--- config.mk ---
export PLATFORM = asap7
export DESIGN_NAME = ysyx_22050078_lsu_bus
export DESIGN_NICKNAME = d
export VERILOG_FILES = /design/src/rtl/ysyx_22050078_lsu_pkg.sv /design/src/rtl/ysyx_22050078_lsu_align.sv /design/src/rtl/ysyx_22050078_lsu_bus.sv
export SDC_FILE = /design/constraint.sdc
export NUM_CORES = 1
export LEC_CHECK = 0
export BUFFER_PORTS_ARGS = -buffer_cell BUFx3_ASAP7_75t_R
export CORE_ASPECT_RATIO = 1.25
export CORE_UTILIZATION = 55
export CORNER = TC
export DETAILED_ROUTE_END_ITERATION = 8
export PLACE_DENSITY = 0.88
export SLEW_MARGIN = 20
export SYNTH_ARGS = -nofsm -noshare
export SYNTH_HDL_FRONTEND = slang
export SYNTH_SLANG_ARGS = --single-unit
--- constraint.sdc ---
# times in ps, capacitances in fF
create_clock -name clk -period 780 [get_ports clk]
set_input_delay 39 -clock clk [delete_from_list [all_inputs] [get_ports clk]]
set_output_delay 39 -clock clk [all_outputs]
set_load 5 [all_outputs]
--- src/rtl/ysyx_22050078_lsu_pkg.sv ---
// Shared encodings for the handshaked load/store unit.
package ysyx_22050078_lsu_pkg;

    localparam int DEFAULT_XLEN = 64;

    // Access size as carried on i_size.
    typedef enum logic [1:0] {
        SZ_B = 2'd0,
        SZ_H = 2'd1,
        SZ_W = 2'd2,
        SZ_D = 2'd3
    } size_e;

    // One outstanding transaction: accept, request, wait for response, report.
    typedef enum logic [1:0] {
        ST_IDLE = 2'd0,
        ST_REQ  = 2'd1,
        ST_WAIT = 2'd2,
        ST_RESP = 2'd3
    } state_e;

endpackage

--- src/rtl/ysyx_22050078_lsu_align.sv ---
// Combinational byte-lane steering: store data/strobe placement, load
// extraction with sign/zero extension, and alignment legality.
module ysyx_22050078_lsu_align
    import ysyx_22050078_lsu_pkg::*;
#(
    parameter int XLEN = DEFAULT_XLEN
) (
    input  logic [2:0]          addr_lo,
    input  size_e               size,
    input  logic                is_unsigned,
    input  logic [XLEN-1:0]     wdata,
    input  logic [XLEN-1:0]     rdata,
    output logic [XLEN-1:0]     lane_wdata,
    output logic [XLEN/8-1:0]   lane_wstrb,
    output logic [XLEN-1:0]     load_data,
    output logic                misalign
);

    localparam int NBYTES = XLEN / 8;
    localparam int OFFW   = $clog2(NBYTES);

    logic [OFFW-1:0] off;
    logic [OFFW+2:0] bit_off;
    logic [7:0]      base_mask;
    logic [XLEN-1:0] shifted;
    logic [XLEN-1:0] keep;
    logic            sign;

    assign off        = addr_lo[OFFW-1:0];
    assign bit_off    = {off, 3'b000};
    assign lane_wdata = wdata << bit_off;
    assign lane_wstrb = NBYTES'(base_mask) << off;
    assign shifted    = rdata >> bit_off;

    // Per-size strobe base, kept-bit mask, sign bit and alignment check.
    // NOTE: every output of a combinational block gets a default first so no path can infer a latch.
    always_comb begin
        base_mask = 8'hFF;
        keep      = '1;
        sign      = 1'b0;
        misalign  = 1'b0;
        case (size)
            SZ_B: begin
                base_mask = 8'h01;
                keep      = XLEN'(8'hFF);
                sign      = shifted[7];
            end
            SZ_H: begin
                base_mask = 8'h03;
                keep      = XLEN'(16'hFFFF);
                sign      = shifted[15];
                misalign  = addr_lo[0];
            end
            SZ_W: begin
                base_mask = 8'h0F;
                keep      = XLEN'(32'hFFFF_FFFF);
                sign      = shifted[31];
                misalign  = |addr_lo[1:0];
            end
            default: begin
                misalign  = (|addr_lo[2:0]) || (XLEN == 32);
            end
        endcase
        load_data = (shifted & keep) | ((sign && !is_unsigned) ? ~keep : '0);
    end

endmodule

--- src/rtl/ysyx_22050078_lsu_bus.sv ---
// Handshaked load/store unit: one outstanding request on a req/gnt/rvalid
// memory port, with misalignment and bus-error reporting.
module ysyx_22050078_lsu_bus
    import ysyx_22050078_lsu_pkg::*;
#(
    parameter int XLEN = DEFAULT_XLEN
) (
    input  logic                clk,
    input  logic                rst,
    input  logic                i_valid,
    output logic                o_ready,
    input  logic                i_we,
    input  logic [1:0]          i_size,
    input  logic                i_unsigned,
    input  logic [XLEN-1:0]     i_addr,
    input  logic [XLEN-1:0]     i_wdata,
    output logic                o_done,
    output logic [XLEN-1:0]     o_rdata,
    output logic                o_misalign,
    output logic                o_err,
    output logic                o_mem_req,
    input  logic                i_mem_gnt,
    output logic                o_mem_we,
    output logic [XLEN-1:0]     o_mem_addr,
    output logic [XLEN-1:0]     o_mem_wdata,
    output logic [XLEN/8-1:0]   o_mem_wstrb,
    input  logic                i_mem_rvalid,
    input  logic [XLEN-1:0]     i_mem_rdata,
    input  logic                i_mem_err
);

    localparam int NBYTES = XLEN / 8;

    state_e              state, state_nxt;
    logic                we_q;
    size_e               size_q;
    logic                uns_q;
    logic [2:0]          addr_lo_q;
    logic                misalign_q;
    logic                err_q;
    logic [XLEN-1:0]     rdata_q;

    logic                idle;
    logic                accept;
    size_e               al_size;
    logic [2:0]          al_addr_lo;
    logic [XLEN-1:0]     al_wdata;
    logic [NBYTES-1:0]   al_wstrb;
    logic [XLEN-1:0]     al_rdata;
    logic                al_misalign;

    assign idle   = (state == ST_IDLE);
    assign accept = idle && i_valid;

    // In IDLE the aligner sees the incoming request; afterwards it sees the
    // latched request so the response can be extracted.
    assign al_size    = idle ? size_e'(i_size) : size_q;
    assign al_addr_lo = idle ? i_addr[2:0] : addr_lo_q;

    ysyx_22050078_lsu_align #(.XLEN(XLEN)) u_align (
        .addr_lo     (al_addr_lo),
        .size        (al_size),
        .is_unsigned (uns_q),
        .wdata       (i_wdata),
        .rdata       (i_mem_rdata),
        .lane_wdata  (al_wdata),
        .lane_wstrb  (al_wstrb),
        .load_data   (al_rdata),
        .misalign    (al_misalign)
    );

    // State register.
    // NOTE: sequential state uses non-blocking assignments so every flop samples pre-edge values.
    always_ff @(posedge clk or posedge rst) begin
        if (rst) state <= ST_IDLE;
        else     state <= state_nxt;
    end

    // Next-state logic.
    always_comb begin
        state_nxt = state;
        case (state)
            ST_IDLE: if (i_valid)      state_nxt = al_misalign ? ST_RESP : ST_REQ;
            ST_REQ:  if (i_mem_gnt)    state_nxt = ST_WAIT;
            ST_WAIT: if (i_mem_rvalid) state_nxt = ST_RESP;
            default:                   state_nxt = ST_IDLE;
        endcase
    end

    // Request latch on accept, response capture in WAIT.
    always_ff @(posedge clk or posedge rst) begin
        if (rst) begin
            we_q        <= 1'b0;
            size_q      <= SZ_B;
            uns_q       <= 1'b0;
            addr_lo_q   <= '0;
            misalign_q  <= 1'b0;
            err_q       <= 1'b0;
            rdata_q     <= '0;
            o_mem_we    <= 1'b0;
            o_mem_addr  <= '0;
            o_mem_wdata <= '0;
            o_mem_wstrb <= '0;
        end else if (accept) begin
            we_q       <= i_we;
            size_q     <= size_e'(i_size);
            uns_q      <= i_unsigned;
            addr_lo_q  <= i_addr[2:0];
            misalign_q <= al_misalign;
            err_q      <= 1'b0;
            rdata_q    <= '0;
            if (!al_misalign) begin
                o_mem_we    <= i_we;
                o_mem_addr  <= i_addr & ~XLEN'(NBYTES - 1);
                o_mem_wdata <= i_we ? al_wdata : '0;
                o_mem_wstrb <= i_we ? al_wstrb : '0;
            end
        end else if (state == ST_WAIT && i_mem_rvalid) begin
            err_q   <= i_mem_err;
            rdata_q <= (we_q || i_mem_err) ? '0 : al_rdata;
        end
    end

    assign o_ready    = idle;
    assign o_mem_req  = (state == ST_REQ);
    assign o_done     = (state == ST_RESP);
    assign o_rdata    = rdata_q;
    assign o_misalign = misalign_q;
    assign o_err      = err_q;

endmodule

==> results of run 1 <==
## cell type report
type                            count  area share
Timing Repair Buffer              656       0.211
Tie cell                          212      0.0358
Multi-Input combinational cell    890       0.371
Sequential cell                   209       0.306
Tap cell                          154      0.0174
Inverter                          213      0.0363
Clock buffer                       40      0.0225
## worst paths after layout
kind / cells past startpoint / end
max: 11 / o_rdata[1]$_DFFE_PP0P_
min: 4 / o_mem_wdata[13]$_DFFE_PP0P_
max reg2reg: 11 / o_rdata[1]$_DFFE_PP0P_
min reg2reg: 1 / o_rdata[6]$_DFFE_PP0P_
max in group asynchronous: 6 / o_mem_wdata[31]$_DFFE_PP0P_
min in group asynchronous: 5 / o_mem_addr[38]$_DFFE_PP0P_
## worst max-delay path, stage by stage (launching register included)
cell and delay, ps:
DFFASRHQNx1 103, NAND2x2 70, OR2x2 45, BUFx3 62, NAND2x1 62, BUFx6f 80
AOI211x1 51, BUFx2 33, AOI211x1 14, BUFx2 27, AOI21x1 10, OAI22x1 21
## kinds of logic after synthesis
logic type | count (synthesis)
buffers and inverters | 356
other | 2
DFF | 209
and+or+nand+nor | 346
AOI/OAI and AO/OA | 544
## routing by layer
metal  track usage  share of wire  vias to the layer above
M1               -              -                     6520
M2           0.389           0.27                     9796
M3           0.350           0.47                     2623
M4          0.0713           0.21                      374
M5          0.0502          0.050                        2
M6               0              0                        0
M7               0              0                        -
## power by group through the flow
stage,Sequential (mW),Combinational [mW],Clock [mW]
after floorplan,0.501,1.27,0
after global placement,0.509,1.54,0
final,0.508,1.64,0.250
after detailed placement,0.512,1.55,0
after global routing,0.513,1.68,0.260
after CTS,0.505,1.60,0.248
## per-stage QoR
| step | total power, mW | utilization | setup WS [ps] | hold slack [ps] |
|---|---|---|---|---|
| after floorplan | 1.77 | - | 167 | 49.1 |
| after global placement | 2.05 | 0.674 | 171 | 56.7 |
| after detailed placement | 2.07 | 0.674 | 165 | 57.1 |
| after CTS | 2.35 | 0.738 | 159 | 0.185 |
| after global routing | 2.45 | 0.741 | 125 | 0.0883 |
| final | 2.39 | 0.741 | 135 | 3.68 |
## repair_timing
item                      4_1_cts  5_1_grt
setup buffers                   0        0
hold buffers                  229        7
hold endpoints to repair      188        7
resized for setup               0        0
## cells in the final DEF (no fill, tap or decap), types with 22 or more instances in the layout
| cell type | instances |
|---|---|
| AND2x2 | 25 |
| AND3x1 | 146 |
| AO21x1 | 119 |
| AO221x1 | 86 |
| AO22x1 | 31 |
| AO32x1 | 58 |
| AOI211x1 | 42 |
| AOI21x1 | 22 |
| BUFx2 | 246 |
| BUFx3 | 414 |
| BUFx8 | 25 |
| DFFASRHQNx1 | 209 |
| INVx1 | 211 |
| NAND2x1 | 26 |
| OA211x2 | 24 |
| OA21x2 | 127 |
| OR2x2 | 81 |
| OR3x1 | 38 |
| TIEHIx1 | 209 |
## sequential cells by signal, summed over array words and instances, names as in the netlist
register     flops
addr_lo_q        3
o_err            1
o_mem_addr      61
o_mem_wdata     64
o_mem_we         1
o_mem_wstrb      8
o_misalign       1
o_rdata         64
size_q           2
state            2
uns_q            1
we_q             1
## cell usage after synthesis
cell	n
BUFx4f	1
OR2x2	81
AOI221x1	1
OAI22x1	16
AND5x1	3
INVx3	1
AO221x1	86
TIEHIx1	1
AND2x2	25
AO31x2	3
AND4x1	7
AO21x1	119
OAI21x1	5
BUFx3	12
AOI211x1	42
OA31x2	1
AND2x4	1
TIELOx1	1
NAND2x1	26
NAND2x2	1
OA21x2	127
AO32x1	58
OR4x1	9
AOI21x1	22
AO22x1	31
OR5x1	2
OA22x2	1
AO222x2	8
NOR2x1	6
BUFx2	125
BUFx6f	5
NAND3x1	1
OA211x2	24
INVx1	212
DFFASRHQNx1	209
OR3x1	38
AND3x1	146
==> results.yml, run 1 <==
critical_path:
  endpoint_kind: "flop"
  crit_type: "flop to flop"
  critical_path_required_ps: 856
  reg2reg_setup_slack_ps: 135
  timing.rr.start: "state[0]$_DFFE_PP0P_"
  startpoint: "state[0]$_DFFE_PP0P_"
  start_kind: "flop"
  crit_fanout: 120
  crit_arrival_ps: 721
timing:
  fin_skew_ps: 9.08
  slew_headroom: 0.376
  setup_tns_ps: 0
  worst_pin_slew_ps: 200
  layout_min_cycle_time_ps: 645
  finalSetupViolations: 0
  finalCritPeriodShare: 0.827
  hold_viol: 0
  rsz0062_at_grt: "no"
  fmax_mhz: 1550
  slew_viol_final: 0
final_layout:
  fillers: 1667
  final_nets: 2409
  ff_latch_area_um2: 79.2
  diodes: 0
  finalNonFillerCells: 2374
  stdcell_area_um2: 259
  multi_input_area_um2: 95.9
  layout-drive-gt1-share: 0.437
  syn2layout_area_growth_pct: 32.3
global_routing:
  grt_pass1_wl_mm: 9.69
  grt_pass1_vias: 16955
  overflow: 0
  grt_use_total: 0.175
  grt_max_degree: 134
die:
  ios: 408
  fp.dieH_um: 23.1
  dieArea_um2: 435
  start_util: 0.560
  core-area_um2: 349
  rows: 77
  fp.dieW_um: 18.9
drt:
  drt_iter0_markers: 801
  antenna_left: 0
  route.m4.wl_mm: 1.35
  num_vias: 19315
  drc: 0
  wl_per_cell_um: 2.76
  wl_m3_mm: 3.09
  wirelength_mm: 6.55
  via_per_inst: 8.14
  dr.pass1.iters: 5
  m2_length_mm: 1.79
cts:
  cts_inserted_buffers: 25
  clockRootBuffer: "BUFx4"
  cts.sink_count: 209
  htree_levels: 1
  clockBufferDepth: 3
  cts_tree: "built"
  insertion_delay_ps: 100
  clk_pin_slew_ps: 17
worst_hold_path:
  hold_class: "input pin to flop"
  hp-start: "i_wdata[13]"
placement:
  port_buffers: 404
  dpl.hpwl_mm: 4.41
  place_congestion: 0.598
  dpl_cell_area_um2: 235
  dp_cells: 2097
yosys:
  netlist-cell-type-count: 37
  yosys_warnings: 1
  synth_top_area_cell: "DFFASRHQNx1"
  synth_comb_area_leader: "compound AO/OA/AOI/OAI gates"
  synth_xor_area_frac: 0
  yosysTopAreaCellShare: 0.405
  synth_compound_area_frac: 0.333
  syn_avg_cell_area_um2: 0.134
  netlist_top_cells_area: "DFFASRHQNx1 41%, OA21x2 6.6%, AND3x1 6.5%"
  syn_area_um2: 196
  ys_seq_area_frac: 0.405
  synth-simple-area-share: 0.158
  netlist_instances: 1457
  yosys_register_bits: 209
  synth_fa_ha_area_frac: 0
status:
  outcome: "finished clean"
pwr:
  power_frac_comb: 0.684
  pwr-share-clk: 0.104
  seqPwrFrac: 0.212
  internal_power_mw: 1.29
  swShare: 0.462
  netSwitchingPower_mw: 1.11
  power_density_nw_per_um2: 9260
  vdd_ir_drop_max_v: 0.00396
  total_leakage_power_nw: 201
job:
  maxCapViolations: 0
Power figures use the tool's default switching activity.
==> inputs of run 2 (changes only) <==
- CORE_UTILIZATION: 55 -> 49
- PLACE_DENSITY: 0.88 -> 0.84
- clock period: 780 -> 580 ps (I/O delays scaled with it)
==> results.yml, run 2 (synthesis results as in run 1) <==
drt:
  dr.pass1.iters: 4
  wl_per_cell_um: 2.72
  via_per_inst: 8.02
  antenna_left: 0
  drc: 0
  drt_iter0_markers: 840
  num_vias: 18431
  wirelength_mm: 6.25
final_layout:
  layout-drive-gt1-share: 0.414
  diodes: 0
  final_cell_mix: "422 x BUFx3, 211 x INVx1, 209 x DFFASRHQNx1, 209 x TIEHIx1, 162 x BUFx2"
  utilization: 0.641
  syn2layout_area_growth_pct: 29.4
  final_common_cell: "BUFx3"
  final_nets: 2330
timing:
  rsz0062_at_grt: "no"
  slew_headroom: 0.375
  worst_pin_slew_ps: 200
  hold_viol: 0
  slew_viol_final: 0
  finalSetupViolations: 0
  finalCritPeriodShare: 0.953
  fin_skew_ps: 7.75
  setup_tns_ps: 0
  fmax_mhz: 1810
  fin_ws_ps: 27.2
  layout_min_cycle_time_ps: 553
global_routing:
  grt_pass1_vias: 15890
  grt_use_total: 0.148
  grt_max_degree: 133
  grt_pass1_wl_mm: 9.06
  overflow: 0
pwr:
  vdd_ir_drop_max_v: 0.00485
  power_density_nw_per_um2: 12400
  total_leakage_power_nw: 195
die:
  rows: 82
  ios: 408
  dieArea_um2: 483
  core-area_um2: 395
  fp.dieH_um: 24.3
  fp.dieW_um: 19.9
  start_util: 0.496
placement:
  port_buffers: 404
  place_congestion: 0.610
  dpl.hpwl_mm: 4.47
  place_ws_ps: 42.1
cts:
  clockRootBuffer: "BUFx8"
  insertion_delay_ps: 81
  clk_pin_slew_ps: 17
  holdBufCountCts: 143
  clockBufferDepth: 3
  cts_resized: 0
  htree_levels: 1
  cts.sink_count: 209
  cts_inserted_buffers: 13
  cts_tree: "built"
  cts_setup_buffers: 0
critical_path:
  reg2reg_depth: 8
  crit_chain: "NAND2x2 -> BUFx3 -> OR2x2 -> AND2x2 -> OR4x1 -> AND5x1 -> OA31x2 -> AO222x2"
  max_stage_delay_ps: 94
  crit_fanout: 40
  reg2reg_setup_slack_ps: 27
  crit_arrival_ps: 612
  start_kind: "flop"
  endpoint_kind: "flop"
  timing.rr.start: "state[1]$_DFFE_PP0P_"
  critical_path_required_ps: 639
  startpoint: "state[1]$_DFFE_PP0P_"
  slowest_stage: "DFFASRHQNx1"
  crit_type: "flop to flop"
  r2r-end: "o_rdata[25]$_DFFE_PP0P_"
worst_hold_path:
  hold_end: "o_rdata[6]$_DFFE_PP0P_"
  hold_class: "input pin to flop"
  holdPathStages: 5
  hp-start: "i_mem_rdata[14]"
job:
  maxCapViolations: 0
status:
  outcome: "finished clean"
run 2: power by group:
| part | switching [mW] | internal [mW] | total [mW] |
|---|---|---|---|
| Sequential | 0.0676 | 0.609 | 0.676 |
| Clock | 0.151 | 0.149 | 0.300 |
| Combinational | 1.25 | 0.917 | 2.17 |
| Total | 1.47 | 1.67 | 3.14 |
run 2: worst max path at each step:
stage / endpoint / cells after the start
2_1_floorplan: o_mem_wdata[51]$_DFFE_PP0P_ / 12
3_3_place_gp: o_rdata[28]$_DFFE_PP0P_ / 8
6_report: o_rdata[25]$_DFFE_PP0P_ / 8
3_5_place_dp: o_rdata[27]$_DFFE_PP0P_ / 8
5_1_grt: o_rdata[25]$_DFFE_PP0P_ / 8
4_1_cts: o_rdata[25]$_DFFE_PP0P_ / 8
run 2: metal layers:
| layer | GRT usage | wire length (um) | vias up |
|---|---|---|---|
| M3 | 0.302 | 2960 | 2322 |
| M1 | - | - | 6354 |
| M4 | 0.0600 | 1280 | 306 |
| M6 | 0 | 0 | 0 |
| M7 | 0 | 0 | - |
| M2 | 0.328 | 1710 | 9449 |
| M5 | 0.0377 | 294 | 0 |
run 2: worst max-delay path: cells and delay by family (launching register included):
family	cells	cell delay (ps)
compound gates	2	133
flops	1	94
buf+inv	1	49
simple gates	5	246
run 2: final cells by class:
class / instances / area [um2]
Fill cell: 1854 / 141
Multi-Input combinational cell: 890 / 95.9
Sequential cell: 209 / 79.2
Timing Repair Buffer: 589 / 49.8
Inverter: 213 / 9.42
Tie cell: 212 / 9.27
Tap cell: 164 / 4.78
Clock buffer: 15 / 3.98
Clock inverter: 5 / 0.685
run 2: metrics by stage:
stage          hold WS (ps)  area, um2  cells  power [mW]
5_1_grt               0.117        253   2297        3.23
6_report              0.974        253   2297        3.14
2_1_floorplan          39.1        205   1667        2.38
3_5_place_dp           55.5        236   2115        2.79
4_1_cts              0.0603        251   2278        3.11
3_3_place_gp           54.9        236   2115        2.77
==> inputs of run 3 (changes only) <==
==> constraint.sdc (replaced) <==
# times in ps, capacitances in fF
create_clock -name clk -period 580 [get_ports clk]
set_input_delay 174 -clock clk [delete_from_list [all_inputs] [get_ports clk]]
set_output_delay 174 -clock clk [all_outputs]
set_load 5 [all_outputs]
==> results.yml, run 3 (synthesis results as in run 1) <==
final_layout:
  syn2layout_area_growth_pct: 24.5
  ff_latch_area_um2: 79.2
  layout-drive-gt1-share: 0.369
  diodes: 0
  fillers: 2037
  final_cell_mix: "424 x BUFx3, 211 x INVx1, 209 x DFFASRHQNx1, 209 x TIEHIx1, 146 x AND3x1"
  multi_input_area_um2: 95.9
  final_common_cell: "BUFx3"
  final_nets: 2177
critical_path:
  start_kind: "flop"
  crit_fanout: 92
  slowest_stage: "DFFASRHQNx1"
  max_stage_delay_ps: 95
  crit_arrival_ps: 614
  crit_type: "flop to flop"
  crit_chain: "NAND2x2 -> INVx3 -> NAND2x1 -> AND4x1 -> OAI22x1 -> OAI21x1 -> BUFx10 -> OR2x2 -> OA21x2"
  critical_path_required_ps: 645
  endpoint_kind: "flop"
timing:
  fin_skew_ps: 8.68
  setup_tns_ps: 0
  finalCritPeriodShare: 0.946
  slew_headroom: 0.335
  rsz0062_at_grt: "no"
  fin_ws_ps: 31.0
  worst_pin_slew_ps: 213
  finalSetupViolations: 0
  slew_viol_final: 0
  layout_min_cycle_time_ps: 549
  fmax_mhz: 1820
  hold_viol: 0
die:
  fp.dieH_um: 24.3
  rows: 82
  dieArea_um2: 483
  start_util: 0.496
  ios: 408
  core-area_um2: 395
  fp.dieW_um: 19.9
global_routing:
  grt_pass1_vias: 15370
  grt_max_degree: 123
  overflow: 0
  grt_pass1_wl_mm: 8.84
  grt_use_total: 0.145
placement:
  place_ws_ps: 49.4
  dpl.hpwl_mm: 4.56
  place_congestion: 0.618
  port_buffers: 404
drt:
  drc: 0
  wirelength_mm: 6.06
  wl_per_cell_um: 2.82
  via_per_inst: 8.18
  drt_iter0_markers: 737
  dr.pass1.iters: 5
  antenna_left: 0
  num_vias: 17565
status:
  outcome: "finished clean"
job:
  maxCapViolations: 0
worst_hold_path:
  hold_class: "flop to flop"
cts:
  holdBufCountCts: 0
  insertion_delay_ps: 84
  cts_setup_buffers: 0
  clockRootBuffer: "BUFx8"
  clockBufferDepth: 3
  cts_resized: 0
  htree_levels: 1
  clk_pin_slew_ps: 20
  cts_inserted_buffers: 13
  cts_tree: "built"
  cts.sink_count: 209
pwr:
  power_density_nw_per_um2: 12900
  vdd_ir_drop_max_v: 0.00489
  total_leakage_power_nw: 187
## run 3: cell count changes in the layout (fill, tap and decap cells not counted), sizes merged
cell / delta
BUF: -153
CKINVDC: +1
INV: +1
## run 3: through the flow
step	hold WS (ps)	cells	power (mW)	utilization	cell area (um2)
after global placement	57.0	2122	2.78	0.601	237
after CTS	56.8	2144	3.13	0.615	243
after detailed placement	57.3	2122	2.81	0.601	237
after floorplan	55.0	1667	2.38	-	205
after global routing	57.4	2146	3.24	0.617	243
final	56.9	2146	3.15	0.617	243
## run 3: path summary, 6_finish.rpt
kind	start	end	slack, ps	cells after the start
hold reg to reg	o_mem_wdata[19]$_DFFE_PP0P_	o_mem_wdata[19]$_DFFE_PP0P_	57	1
setup / recovery	state[1]$_DFFE_PP0P_	o_mem_addr[60]$_DFFE_PP0P_	31	9
setup reg to reg	state[1]$_DFFE_PP0P_	o_mem_addr[60]$_DFFE_PP0P_	31	9
hold / removal	o_mem_wdata[19]$_DFFE_PP0P_	o_mem_wdata[19]$_DFFE_PP0P_	57	1
max in group asynchronous	rst	o_mem_wstrb[1]$_DFFE_PP0P_	355	4
min in group asynchronous	rst	o_mem_addr[50]$_DFFE_PP0P_	88	2
## run 3: where the power goes
part           internal, mW  total [mW]  leakage [nW]  switching, mW
Clock                 0.158       0.319          7.34          0.162
Combinational         0.914        2.16           147           1.24
Sequential            0.608       0.675          33.4         0.0669
Total                  1.68        3.15           187           1.47
## run 3: metal layers
layer / up-vias / global-route usage / wire length [um]
M1: 6050 / - / -
M2: 9099 / 0.318 / 1710
M3: 2108 / 0.296 / 2880
M4: 308 / 0.0602 / 1190
M5: 0 / 0.0372 / 289
M6: 0 / 0 / 0
M7: - / 0 / 0
## run 3: critical path: cells and delay by family, from the launching register on
family	cells	cell delay (ps)
AO/OA/AOI/OAI	3	69
buffers and inverters	2	81
flip-flops	1	95
AND/OR/NAND/NOR	4	216
## run 3: layout make-up
cell class	instances	share of cell area
Multi-Input combinational cell	890	0.394
Timing Repair Buffer	436	0.162
Sequential cell	209	0.325
Tie cell	212	0.0381
Clock buffer	15	0.0169
Tap cell	164	0.0196
Clock inverter	7	0.00491
Inverter	213	0.0387
